### src/rtl/key_cond_pkg.sv
// Shared types and default timing constants for the push-button conditioner.
package key_cond_pkg;

  typedef enum logic [1:0] {
    IDLE        = 2'd0,
    DEB_PRESS   = 2'd1,
    PRESSED     = 2'd2,
    DEB_RELEASE = 2'd3
  } key_state_e;

  // 20 ms debounce and 1 s long-press at 50 MHz.
  localparam int DEBOUNCE_CYCLES_DEF = 1_000_000;
  localparam int LONG_CYCLES_DEF     = 50_000_000;

endpackage

### src/rtl/sync_2ff.sv
// Two-flop synchroniser for one asynchronous bit; reset loads RST_VAL into both stages.
module sync_2ff #(
  parameter bit RST_VAL = 1'b0
) (
  input  logic clk_i,
  input  logic rst_ni,
  input  logic d_i,
  output logic q_o
);

  logic meta_d, meta_q;
  logic sync_d, sync_q;

  always_comb begin
    meta_d = d_i;
    sync_d = meta_q;
  end

  always_ff @(posedge clk_i or negedge rst_ni) begin
    if (!rst_ni) begin
      meta_q <= RST_VAL;
      sync_q <= RST_VAL;
    end else begin
      meta_q <= meta_d;
      sync_q <= sync_d;
    end
  end

  assign q_o = sync_q;

endmodule

### src/rtl/key_conditioner.sv
// Push-button synchroniser, debouncer and press/release/long-press strobe generator.
// Long-press support is compiled in only when KEY_COND_LONG_PRESS_EN is defined.
module key_conditioner
  import key_cond_pkg::*;
#(
  parameter int DEBOUNCE_CYCLES = DEBOUNCE_CYCLES_DEF,
  parameter int LONG_CYCLES     = LONG_CYCLES_DEF,
  parameter bit KEY_ACTIVE_LOW  = 1'b1
) (
  input  logic clk_i,
  input  logic rst_ni,
  input  logic key_i,
  output logic pressed_o,
  output logic press_pulse_o,
  output logic release_pulse_o,
  output logic long_press_o
);

  localparam int DW = $clog2(DEBOUNCE_CYCLES);
  localparam logic [DW-1:0] DEB_LAST = DW'(DEBOUNCE_CYCLES - 1);
  // Synchroniser resets to the released pin level so a key held through reset reads as a new press.
  localparam bit KEY_IDLE_LVL = KEY_ACTIVE_LOW;

  logic key_sync;
  logic k_s;

  sync_2ff #(
    .RST_VAL(KEY_IDLE_LVL)
  ) u_sync (
    .clk_i (clk_i),
    .rst_ni(rst_ni),
    .d_i   (key_i),
    .q_o   (key_sync)
  );

  assign k_s = KEY_ACTIVE_LOW ? ~key_sync : key_sync;

  key_state_e    state_d, state_q;
  logic [DW-1:0] deb_cnt_d, deb_cnt_q;
  logic          press_d, press_q;
  logic          release_d, release_q;
  logic          pressed_d, pressed_q;

  always_comb begin
    state_d   = state_q;
    deb_cnt_d = deb_cnt_q;
    press_d   = 1'b0;
    release_d = 1'b0;
    unique case (state_q)
      IDLE: begin
        if (k_s) begin
          state_d   = DEB_PRESS;
          deb_cnt_d = '0;
        end
      end
      DEB_PRESS: begin
        if (!k_s) begin
          state_d   = IDLE;
          deb_cnt_d = '0;
        end else if (deb_cnt_q == DEB_LAST) begin
          state_d   = PRESSED;
          deb_cnt_d = '0;
          press_d   = 1'b1;
        end else begin
          deb_cnt_d = deb_cnt_q + 1'b1;
        end
      end
      PRESSED: begin
        if (!k_s) begin
          state_d   = DEB_RELEASE;
          deb_cnt_d = '0;
        end
      end
      DEB_RELEASE: begin
        if (k_s) begin
          state_d   = PRESSED;
          deb_cnt_d = '0;
        end else if (deb_cnt_q == DEB_LAST) begin
          state_d   = IDLE;
          deb_cnt_d = '0;
          release_d = 1'b1;
        end else begin
          deb_cnt_d = deb_cnt_q + 1'b1;
        end
      end
      default: begin
        state_d   = IDLE;
        deb_cnt_d = '0;
      end
    endcase
    pressed_d = (state_d == PRESSED) || (state_d == DEB_RELEASE);
  end

  always_ff @(posedge clk_i or negedge rst_ni) begin
    if (!rst_ni) begin
      state_q   <= IDLE;
      deb_cnt_q <= '0;
      press_q   <= 1'b0;
      release_q <= 1'b0;
      pressed_q <= 1'b0;
    end else begin
      state_q   <= state_d;
      deb_cnt_q <= deb_cnt_d;
      press_q   <= press_d;
      release_q <= release_d;
      pressed_q <= pressed_d;
    end
  end

  assign pressed_o       = pressed_q;
  assign press_pulse_o   = press_q;
  assign release_pulse_o = release_q;

`ifdef KEY_COND_LONG_PRESS_EN
  localparam int HW = $clog2(LONG_CYCLES + 1);
  localparam logic [HW-1:0] HOLD_MAX  = HW'(LONG_CYCLES);
  localparam logic [HW-1:0] HOLD_LAST = HW'(LONG_CYCLES - 1);

  logic [HW-1:0] hold_d, hold_q;
  logic          long_d, long_q;

  // Hold time only advances in PRESSED; a release bounce freezes it, saturation stops repeats.
  always_comb begin
    hold_d = hold_q;
    long_d = 1'b0;
    if (press_d) begin
      hold_d = '0;
    end else if ((state_q == PRESSED) && (hold_q != HOLD_MAX)) begin
      hold_d = hold_q + 1'b1;
      long_d = (hold_q == HOLD_LAST);
    end
  end

  always_ff @(posedge clk_i or negedge rst_ni) begin
    if (!rst_ni) begin
      hold_q <= '0;
      long_q <= 1'b0;
    end else begin
      hold_q <= hold_d;
      long_q <= long_d;
    end
  end

  assign long_press_o = long_q;
`else
  logic unused_long_cfg;
  assign unused_long_cfg = (LONG_CYCLES > DEBOUNCE_CYCLES);
  assign long_press_o    = 1'b0;
`endif

endmodule

### config.mk
export PLATFORM = ihp-sg13g2
export DESIGN_NAME = key_conditioner
export DESIGN_NICKNAME = d
export VERILOG_FILES = /design/src/rtl/key_cond_pkg.sv /design/src/rtl/sync_2ff.sv /design/src/rtl/key_conditioner.sv
export SDC_FILE = /design/constraint.sdc
export NUM_CORES = 1
export LEC_CHECK = 0
export ABC_AREA = 1
export BUFFER_PORTS_ARGS = -buffer_cell sg13g2_buf_2
export CORE_UTILIZATION = 49
export DETAILED_ROUTE_END_ITERATION = 7
export GPL_TIMING_DRIVEN = 0
export PLACE_DENSITY = 0.81
export SETUP_SLACK_MARGIN = 0.05
export SLEW_MARGIN = 40
export SYNTH_ARGS = -nofsm -noshare
export SYNTH_HDL_FRONTEND = slang
export SYNTH_HIERARCHICAL = 1
export SYNTH_SLANG_ARGS = --single-unit
### constraint.sdc
create_clock -name clk_i -period 3.4 [get_ports clk_i]
set_clock_uncertainty 0.1 [all_clocks]
set_input_delay 0.68 -clock clk_i [delete_from_list [all_inputs] [get_ports clk_i]]
set_output_delay 0.68 -clock clk_i [all_outputs]
set_load 0.02 [all_outputs]
### ihp-sg13g2_excerpts/config.mk
# From ihp-sg13g2/config.mk (excerpt)
# A value set with ?= is a default, which the design's own settings replace.
export DONT_USE_CELLS += \
sg13g2_lgcp_1 \
sg13g2_sighold \
sg13g2_slgcp_1 \
sg13g2_dfrbp_2
export IO_PLACER_V ?= Metal2
export IO_PLACER_H ?= Metal3
export CORE_MARGIN ?= 17.5
export PLACE_DENSITY ?= 0.65
export MIN_ROUTING_LAYER    ?= Metal2
export MAX_ROUTING_LAYER    ?= Metal5
### ihp-sg13g2_excerpts/tech.lef
# From ihp-sg13g2/lef/sg13g2_tech.lef (excerpt)
LAYER Metal1
  TYPE ROUTING ;
  DIRECTION HORIZONTAL ;
  PITCH 0.42 ;
  WIDTH 0.16 ;
END Metal1
LAYER Metal2
  TYPE ROUTING ;
  DIRECTION VERTICAL ;
  PITCH 0.48 ;
  WIDTH 0.20 ;
END Metal2
LAYER Metal3
  TYPE ROUTING ;
  DIRECTION HORIZONTAL ;
  PITCH 0.42 ;
  WIDTH 0.20 ;
END Metal3
LAYER Metal4
  TYPE ROUTING ;
  DIRECTION VERTICAL ;
  PITCH 0.48 ;
  WIDTH 0.20 ;
END Metal4
LAYER Metal5
  TYPE ROUTING ;
  DIRECTION HORIZONTAL ;
  PITCH 0.42 ;
  WIDTH 0.20 ;
END Metal5
# From ihp-sg13g2/lef/sg13g2_stdcell.lef (excerpt)
SITE CoreSite
  CLASS CORE ;
  SIZE 0.48 BY 3.78 ;
END CoreSite
### ihp-sg13g2_excerpts/setRC.tcl
# From ihp-sg13g2/setRC.tcl (excerpt)
# kohm/um and pF/um, for estimates until the routed wires are extracted.
set_layer_rc -layer Metal2 -resistance 2.53519E-03 -capacitance 1.69121E-04
set_layer_rc -layer Metal3 -resistance 1.54329E-03 -capacitance 1.82832E-04
set_layer_rc -layer Metal4 -resistance 6.31424E-04 -capacitance 1.66454E-04
set_layer_rc -layer Metal5 -resistance 6.84051E-04 -capacitance 8.57431E-05
set_wire_rc -signal -resistance 2.07259E-03 -capacitance 1.73072E-04
set_wire_rc -clock -resistance 2.48603E-03 -capacitance 1.44812E-04
### ihp-sg13g2_excerpts/cells.lib
/* Parts of the Liberty data used for synthesis and timing (excerpt, values as in the source).
   Cells: for some kinds of gate, the type with the most total area after synthesis. It also covers
   part of the worst setup path after layout. Delay tables are given for some arcs of that path. The
   other tables are samples, cut to their first index points. Everything else is left out. */
/* ihp-sg13g2/lib/sg13g2_stdcell_typ_1p20V_25C.lib */
library (sg13g2_stdcell_typ_1p20V_25C) {
  delay_model : table_lookup;
  capacitive_load_unit (1,pf);
  leakage_power_unit : "1pW";
  time_unit : "1ns";
  voltage_unit : "1V";
  input_threshold_pct_fall : 50;
  input_threshold_pct_rise : 50;
  nom_temperature : 25;
  nom_voltage : 1.2;
  output_threshold_pct_fall : 50;
  output_threshold_pct_rise : 50;
  slew_lower_threshold_pct_fall : 20;
  slew_lower_threshold_pct_rise : 20;
  slew_upper_threshold_pct_fall : 80;
  slew_upper_threshold_pct_rise : 80;
  operating_conditions (sg13g2_stdcell_typ_1p20V_25C) {
    process : 1;
    temperature : 25;
    voltage : 1.2;
  }
  lu_table_template (TIMING_DELAY_7x7ds1) {
    variable_1 : input_net_transition;
    variable_2 : total_output_net_capacitance;
  }
  power_lut_template (passive_POWER_7x1ds1) {
    variable_1 : input_transition_time;
  }
  cell (sg13g2_dfrbpq_1) {
    area : 48.9888;
    cell_leakage_power : 510.516;
    pin (Q) {
      direction : "output";
      function : "IQ";
      timing () {
        related_pin : "CLK";
        timing_sense : non_unate;
        timing_type : rising_edge;
        cell_rise (TIMING_DELAY_7x7ds1) {
          index_1 ("0.0186, 0.0966, 0.174, 0.3294, 0.6408, 1.263, 2.5074");
          index_2 ("0.001, 0.0234, 0.039, 0.0648, 0.108, 0.18, 0.3");
          values ( \
            "0.156312, 0.221556, 0.264872, 0.336742, 0.456284, 0.655461, 0.98727", \
            "0.193883, 0.259702, 0.303134, 0.374646, 0.494267, 0.693571, 1.02603", \
            "0.219552, 0.28525, 0.328671, 0.400172, 0.519756, 0.718981, 1.05283", \
            "0.258003, 0.323679, 0.367198, 0.438686, 0.558207, 0.75734, 1.0894", \
            "0.313349, 0.378983, 0.422406, 0.494019, 0.613563, 0.812697, 1.14462", \
            "0.389671, 0.455303, 0.498808, 0.570266, 0.689911, 0.889149, 1.22102", \
            "0.492522, 0.55849, 0.601935, 0.673454, 0.793027, 0.992345, 1.32417" \
          );
        }
      }
    }
    pin (CLK) {
      direction : "input";
      capacitance : 0.00276968;
      rise_capacitance : 0.00296935;
      fall_capacitance : 0.00253673;
      internal_power () {
        rise_power (passive_POWER_7x1ds1) {
          index_1 ("0.0186, 0.0966");
          values ( \
            "0.0110468, 0.0106605" \
          );
        }
      }
    }
    pin (D) {
      direction : "input";
      capacitance : 0.00141962;
      rise_capacitance : 0.00140953;
      fall_capacitance : 0.00142972;
    }
    pin (RESET_B) {
      direction : "input";
      capacitance : 0.00508666;
      rise_capacitance : 0.00509659;
      fall_capacitance : 0.00507838;
    }
    ff (IQ,IQN) {
      clear : "RESET_B'";
      clocked_on : "CLK";
      next_state : "D";
    }
  }
  cell (sg13g2_nand2_1) {
    area : 7.2576;
    cell_leakage_power : 81.2456;
    pin (Y) {
      direction : "output";
      function : "!(A*B)";
    }
    pin (A) {
      direction : "input";
      capacitance : 0.00288593;
      rise_capacitance : 0.00292764;
      fall_capacitance : 0.00284422;
    }
    pin (B) {
      direction : "input";
      capacitance : 0.00297812;
      rise_capacitance : 0.00309603;
      fall_capacitance : 0.0028602;
    }
  }
  cell (sg13g2_nand2_2) {
    area : 10.8864;
    pin (Y) {
      direction : "output";
      function : "!(A*B)";
      timing () {
        related_pin : "A";
        timing_sense : negative_unate;
        timing_type : combinational;
        cell_fall (TIMING_DELAY_7x7ds1) {
          index_1 ("0.0186, 0.0966, 0.174, 0.3294, 0.6408, 1.263, 2.5074");
          index_2 ("0.001, 0.0468, 0.078, 0.1296, 0.216, 0.36, 0.6");
          values ( \
            "0.027759, 0.128487, 0.194985, 0.3049, 0.488909, 0.795165, 1.30555", \
            "0.0486642, 0.169885, 0.237191, 0.347275, 0.531201, 0.837848, 1.34838", \
            "0.0604594, 0.205843, 0.277278, 0.388975, 0.572965, 0.879277, 1.39052", \
            "0.0763355, 0.262417, 0.345925, 0.467489, 0.655471, 0.962134, 1.4726", \
            "0.099341, 0.346731, 0.452737, 0.598365, 0.809961, 1.12933, 1.64114", \
            "0.131764, 0.467953, 0.607116, 0.796369, 1.05556, 1.42464, 1.97195", \
            "0.178595, 0.631576, 0.82412, 1.07624, 1.41814, 1.88283, 2.53313" \
          );
        }
      }
    }
    pin (A) {
      direction : "input";
      capacitance : 0.00559162;
      rise_capacitance : 0.00568422;
      fall_capacitance : 0.00549903;
    }
    pin (B) {
      direction : "input";
      capacitance : 0.00571313;
      rise_capacitance : 0.00595231;
      fall_capacitance : 0.00547395;
    }
  }
  cell (sg13g2_o21ai_1) {
    area : 9.072;
    cell_leakage_power : 126.64;
    pin (Y) {
      direction : "output";
      function : "!((A1+A2)*B1)";
    }
    pin (A1) {
      direction : "input";
      capacitance : 0.00337155;
      rise_capacitance : 0.00346418;
      fall_capacitance : 0.00327892;
    }
    pin (A2) {
      direction : "input";
      capacitance : 0.0033406;
      rise_capacitance : 0.00352754;
      fall_capacitance : 0.00315366;
    }
    pin (B1) {
      direction : "input";
      capacitance : 0.00320963;
      rise_capacitance : 0.00329962;
      fall_capacitance : 0.00311964;
    }
  }
}
* After elaboration in Yosys (flattened, before gate mapping)
Cells that the tools add are included.
** Word-level totals
- Register bits after elaboration :: 27
** Operators by class
- Add/subtract/negate cells :: 1
- Equality and inequality tests :: 8
- Mux-type cells :: 18
- Reduce and logical (&&, ||, !) cells :: 3
** Operators with widths (count)
- two-way mux 20 bit :: 5
- case mux 20 bit (4 select lines) :: 1
- adder 20 x 1 -> 20 bit, second input constant :: 1
- equality test 20 bit, second input constant :: 1
- two-way mux 2 bit :: 6
- equality test 2 bit, second input constant :: 4
- case mux 2 bit (4 select lines) :: 1
- two-way mux 1 bit :: 5
- equality test 2 x 1 -> 1 bit, second input constant :: 1
- logical NOT 2 bit :: 1
- != test 2 x 1 -> 1 bit, second input constant :: 1
- != test 2 bit, second input constant :: 1
- AND reduction 2 bit :: 1
- logical OR 1 bit :: 1

* Depth between registers and ports, before layout
- Depth after elaboration :: 6
- Depth in mapped cells :: 13
- Gate-level depth less buffers :: 13

* By module
The synthesis kept the hierarchy.
** By module, submodules not included
- key_conditioner :: instances 1, cells an instance 151, area an instance 2209.8 um^2, seq. area each 1175.7 um^2
- sync_2ff :: instances 1, cells an instance 4, area an instance 112.5 um^2, seq. area each 98.0 um^2

* Worst setup path before layout
OpenSTA, ideal clock, no wires.
- Path type :: register to register
- From :: register deb_cnt_q[0]
- To :: register deb_cnt_q[19]
- Data arrival time :: 1.441 ns
- Required time :: 3.181 ns
- Path slack :: 1.740 ns
- Cell stages (with the launch flop) :: 14
- Clock period less this slack :: 1.660 ns
- Cell sequence :: dfrbpq_1 nand2_2 nor3_2 nand4_1 nor3_2 nand3_1 nor3_2 nand3_1 nor2_2 nand3_1 nand2_1 nand2_1 nand2_1 nand2_2
** Between the ends
- Cells in the longest elaborated chain, start to end :: 4
** Ends and longest elaborated chain
- from (decl) :: RTL line key_conditioner.sv:39 : logic [DW-1:0] deb_cnt_d, deb_cnt_q;
- from (signal assigned) :: RTL line key_conditioner.sv:103 : deb_cnt_q <= deb_cnt_d;
- adder 20 x 1 -> 20 bit or equality test 20 bit (tied branches)
- two-way mux 20 bit (*) :: RTL line key_conditioner.sv:60, key_conditioner.sv:78
- two-way mux 20 bit, on equally long branches :: RTL line key_conditioner.sv:75, key_conditioner.sv:57
- case mux 20 bit (4 select lines) (*) :: RTL line key_conditioner.sv:49 : unique case (state_q)
Every way passes the cells marked *; elsewhere a longest branch is shown, timed or not.
A chain may end at the register's enable or synchronous reset.

* Worst setup path after layout
Ends and elaborated chain as after synthesis.

* Cells and area after synthesis, for the excerpt's cell types
** Instances and area
- dfrbpq_1 :: count 26, area 1273.7 um^2
- nand2_1 :: count 32, area 232.2 um^2
- o21ai_1 :: count 16, area 145.2 um^2
- nand2_2 :: count 2, area 21.8 um^2
- other types (17) :: count 79, area 649.4 um^2
- all cells :: count 155, area 2322.3 um^2

* Slew, load and delay along the final worst setup path
Extracted parasitics: loads include the wires, and delays are computed at the effective capacitance, not at the whole load.
** Launch
- Path type :: register to register
- Launch clock arrival :: 0.1984 ns
** Arcs
- dfrbpq_1 :: timing arc CLK -> Q, transitions rise -> rise, wire delay to the input 0.0000 ns, input transition 0.0711 ns, load 0.0210 pF, cell delay 0.2401 ns
- nand2_2 :: timing arc A -> Y, transitions rise -> fall, wire delay to the input 0.0002 ns, input transition 0.0926 ns, load 0.0217 pF, cell delay 0.1017 ns
- nor3_2 :: timing arc C -> Y, transitions fall -> rise, wire delay to the input 0.0003 ns, input transition 0.0843 ns, load 0.0077 pF, cell delay 0.0968 ns
- nand4_1 :: timing arc A -> Y, transitions rise -> fall, wire delay to the input 0.0001 ns, input transition 0.0912 ns, load 0.0198 pF, cell delay 0.2370 ns
- nor3_2 :: timing arc C -> Y, transitions fall -> rise, wire delay to the input 0.0004 ns, input transition 0.2450 ns, load 0.0116 pF, cell delay 0.1503 ns
- nand3_1 :: timing arc A -> Y, transitions rise -> fall, wire delay to the input 0.0001 ns, input transition 0.1342 ns, load 0.0184 pF, cell delay 0.1994 ns
- nor3_2 :: timing arc C -> Y, transitions fall -> rise, wire delay to the input 0.0001 ns, input transition 0.1828 ns, load 0.0134 pF, cell delay 0.1474 ns
- nand3_1 :: timing arc A -> Y, transitions rise -> fall, wire delay to the input 0.0002 ns, input transition 0.1349 ns, load 0.0205 pF, cell delay 0.2142 ns
- nor3_1 :: timing arc C -> Y, transitions fall -> rise, wire delay to the input 0.0002 ns, input transition 0.1995 ns, load 0.0097 pF, cell delay 0.1880 ns
- nand3_1 :: timing arc A -> Y, transitions rise -> fall, wire delay to the input 0.0001 ns, input transition 0.1746 ns, load 0.0041 pF, cell delay 0.1087 ns
- nand2_1 :: timing arc B -> Y, transitions fall -> rise, wire delay to the input 0.0000 ns, input transition 0.0824 ns, load 0.0036 pF, cell delay 0.0566 ns
- nand2_1 :: timing arc A -> Y, transitions rise -> fall, wire delay to the input 0.0000 ns, input transition 0.0402 ns, load 0.0065 pF, cell delay 0.0606 ns
- nand2_2 :: timing arc A -> Y, transitions fall -> rise, wire delay to the input 0.0001 ns, input transition 0.0644 ns, load 0.0033 pF, cell delay 0.0353 ns
** At the end point
- Data arrival time :: 2.0365 ns
- Required time :: 3.3898 ns
- Path slack :: 1.3533 ns

==> impl_metrics.csv <==
group,metric,value,unit
timing,slew-limit-headroom,88.9,%
timing,fin_setup_tns,0,ns
global_route,largest_net_degree_at_the_start_of_global_routing,9,
setup_path,critPathMaxFanout,4,
hold_path,worst_hold_path_type,"flop to flop",
routing,metal4_wire_len,270,µm
timing,timing.final.setup_violations,0,
timing,timing_worst_slew_pin_value,0.280,ns
floorplan,dieWidth,104,µm
cells_and_area,layout_filler_cell_count,227,
hold_path,worstHoldEndpoint,"u_sync/q_o",
cells_and_area,commonest_non_fill_non_tap_cells_in_the_layout,"sg13g2_nand2_1, sg13g2_inv_1, sg13g2_dfrbpq_1, sg13g2_o21ai_1, sg13g2_nand3_1",
global_route,antenna_violations_before_repair,0,
routing,detailedRoute.firstPassIterationCount,4,
routing,routedLengthmetal2,2120,µm
setup_path,endpoint_type_of_the_worst_setup_path,"flop",
cts,max-clock-path-buffers,2,
floorplan,nWellTaps,0,
cells_and_area,flow.area_growth_from_synthesis,6.25,%
setup_path,setup.reg_to_reg.worst_slack,1.35,ns
setup_path,r2r-end,"deb_cnt_q[19]",
cts,source_to_sink_clock_delay_at_the_later_pin_of_the_worst_skew_pair,0.20,ns
timing,pins_over_their_fanout_limit,0,
hold_path,worstHoldPathCells,0,
routing,dr_total_vias,1083,
routing,metal3RoutedLength,1370,µm
placed_design,final_weighted_congestion_in_routability_driven_placement,0.454,
routing,postRouteWirelength,3760,µm
run,max-cap-violations,0,
placed_design,numPortBuffers,5,
placed_design,dp.final_hpwl,2880,µm
pwr,power,523,µW
floorplan,die_area,10800,µm²
floorplan,floorplan.initialDensity,53.0,%
placed_design,place_inst,166,
routing,viasPerCell,6.26,
timing,fin_crit,2.05,ns
global_route,grt.total_usage,5.30,%
cells_and_area,layout.cells.most_common,"sg13g2_nand2_1",
pwr,power.net_switching,75.9,µW
yosys,syn_area,2320,µm²
cts,postCtsSetupRepairBufs,0,
yosys,synth_area_per_cell,15.0,µm²
pwr,power.density_cell_area,212,nW/µm²
yosys,yosysWarnings,4,
cts,postCtsHoldBufs,0,
yosys,synth-seq-cells,26,
global_route,grt_pass1_wl,6180,µm
routing,first_iter_violations,99,
setup_path,timing.rr.start,"deb_cnt_q[0]",
floorplan,std_cell_rows,17,
yosys,synthesis.nets,158,
cts,cts_buffers,5,
routing,detail-route-antenna-nets,0,
timing,fmax,0.489,GHz
timing,finalHoldWorstSlack,0.104,ns
global_route,grt_remaining_overflow,0,
cts,clock_tree_from_tritoncts,"done",
cells_and_area,fin_cells,173,
yosys,yosysUniqueCellTypes,21,
yosys,post_syn_instances,155,
routing,routed_wire_length_per_instance,21.7,µm
setup_path,worst-setup-path-type,"flop to flop",
yosys,synth_top_cells_by_area,"sg13g2_dfrbpq_1, sg13g2_nand2_1, sg13g2_o21ai_1, sg13g2_inv_1, sg13g2_nand3_1",
pwr,power.switching_fraction,14.5,%
status,outcome,"finished, final reports clean",
timing,unrepaired_setup_endpoints_after_global_routing,"no",
routing,remaining_drc_errors,0,
floorplan,top_ports,7,
setup_path,r2r_cell_count,12,
cts,htree_levels,2,
pwr,vdd.ir_drop.worst,1.84,mV
cts,clock_tree.root_cell,"sg13g2_buf_2",
floorplan,fp.coreArea,4380,µm²
cells_and_area,n_antenna_cell,0,
setup_path,worst-endpoint-required,3.39,ns
cts,cts_resized,0,
pwr,share_comb_of_total_power,3.3,%
timing,fin_crit_sh,60.2,%
yosys,ys_seq_area_share,54.8,%
cts,tritoncts_num_sinks,26,
setup_path,critical_path_source_type,"flop",
timing,slew_violations,0,
global_route,first_global_vias,1032,
timing,timing.final.ws_setup,1.35,ns
pwr,power.share.clock,17.7,%
yosys,synth_top_cell_area_share,54.8,%
hold_path,hold_start,"u_sync/meta_q",
cells_and_area,design.final.nets,176,
yosys,synthDominantAreaCellType,"sg13g2_dfrbpq_1",
pwr,share_seq_of_total_power,78.9,%
setup_path,arrival_time_of_data_at_the_critical_path_endpoint,2.04,ns
cells_and_area,drive_gt1_share,11.0,%
placed_design,post-place-ws,1.43,ns
cts,worst_setup_hold_path_clk_slew,0.07,ns
pwr,leakage_power_summed_over_all_cells,0.131,µW
floorplan,chipHeight,104,µm
timing,finalHoldViolations,0,
pwr,power_report.internal_total,447,µW
## critical path: stages (launching register included)
cell and delay (ns):
sg13g2_dfrbpq_1 0.24, sg13g2_nand2_2 0.10, sg13g2_nor3_2 0.10, sg13g2_nand4_1 0.24
sg13g2_nor3_2 0.15, sg13g2_nand3_1 0.20, sg13g2_nor3_2 0.15, sg13g2_nand3_1 0.21
sg13g2_nor3_1 0.19, sg13g2_nand3_1 0.11, sg13g2_nand2_1 0.06, sg13g2_nand2_1 0.06
sg13g2_nand2_2 0.04
## Yosys cell counts
cell type,instances
sg13g2_tielo,1
sg13g2_dfrbpq_1,26
sg13g2_nor3_1,3
sg13g2_nor2_2,2
sg13g2_nand3_1,14
sg13g2_nor2_1,5
sg13g2_nand2_2,2
sg13g2_inv_1,26
sg13g2_o21ai_1,16
sg13g2_a22oi_1,3
sg13g2_nand4_1,4
sg13g2_buf_1,2
sg13g2_and2_1,1
sg13g2_nor4_1,1
sg13g2_nor3_2,3
sg13g2_a21oi_1,6
sg13g2_or2_1,1
sg13g2_nand2_1,32
sg13g2_xnor2_1,1
sg13g2_inv_2,2
sg13g2_nand2b_1,4
## state kept, by name, summed over array words and instances, names as in the netlist
signal	cells
press_pulse_o	1
state_q	1
release_pulse_o	1
u_sync/meta_q	1
pressed_o	1
u_sync/q_o	1
deb_cnt_q	20
## per-stage QoR
step	cell area [µm²]	util [%]
after global placement	2370	54.1
final	2470	56.3
after CTS	2470	56.3
after detailed placement	2410	55.1
after global routing	2470	56.3
after floorplan	2320	-
## layer usage
metal | vias up | global-route usage [%] | part of all wire, %
Metal1 | 557 | - | -
Metal2 | 481 | 15.3 | 56
Metal3 | 45 | 6.53 | 36
Metal4 | 0 | 0.634 | 7.2
Metal5 | - | 0 | 0
## kinds of logic after synthesis
logic type                count (synthesis)  share of synthesized area [%]
and+or+nand+nor                          72                           26.9
buffers and inverters                    30                           7.34
xor gates and xnor gates                  1                          0.625
other                                     1                          0.313
DFF                                      26                           54.8
AOI/OAI and AO/OA                        25                           10.0
## worst max-delay path by stage
| stage | start | endpoint | slack [ns] | depth (start not counted) |
|---|---|---|---|---|
| 2_1_floorplan | deb_cnt_q[0] | deb_cnt_q[19] | 1.74 | 13 |
| 3_3_place_gp | deb_cnt_q[0] | deb_cnt_q[19] | 1.53 | 13 |
| 5_1_grt | deb_cnt_q[0] | deb_cnt_q[17] | 1.17 | 11 |
| 3_5_place_dp | deb_cnt_q[0] | deb_cnt_q[19] | 1.43 | 13 |
| 6_report | deb_cnt_q[0] | deb_cnt_q[19] | 1.35 | 12 |
| 4_1_cts | deb_cnt_q[0] | deb_cnt_q[19] | 1.41 | 12 |
## power groups by stage
stage	registers, µW	clock network [µW]	logic [µW]
2_1_floorplan	422	0	8.41
3_3_place_gp	422	0	15.1
3_5_place_dp	422	0	17.5
4_1_cts	413	96.3	17.6
5_1_grt	411	108	19.3
6_report	413	92.8	17.5
## layout make-up
cell class                 instances  area (µm²)  share of cell area [%]
multi-input combinational         98         871                    35.3
clock inverter                     2        10.9                   0.441
clock buffer                       5        45.4                    1.84
buffer                             2        14.5                   0.588
sequential                        26        1270                    51.6
tie                                1        7.26                   0.294
inverter                          28         156                    6.32
timing repair buffer              11        88.9                    3.60
(Power assumes the default switching activity.)
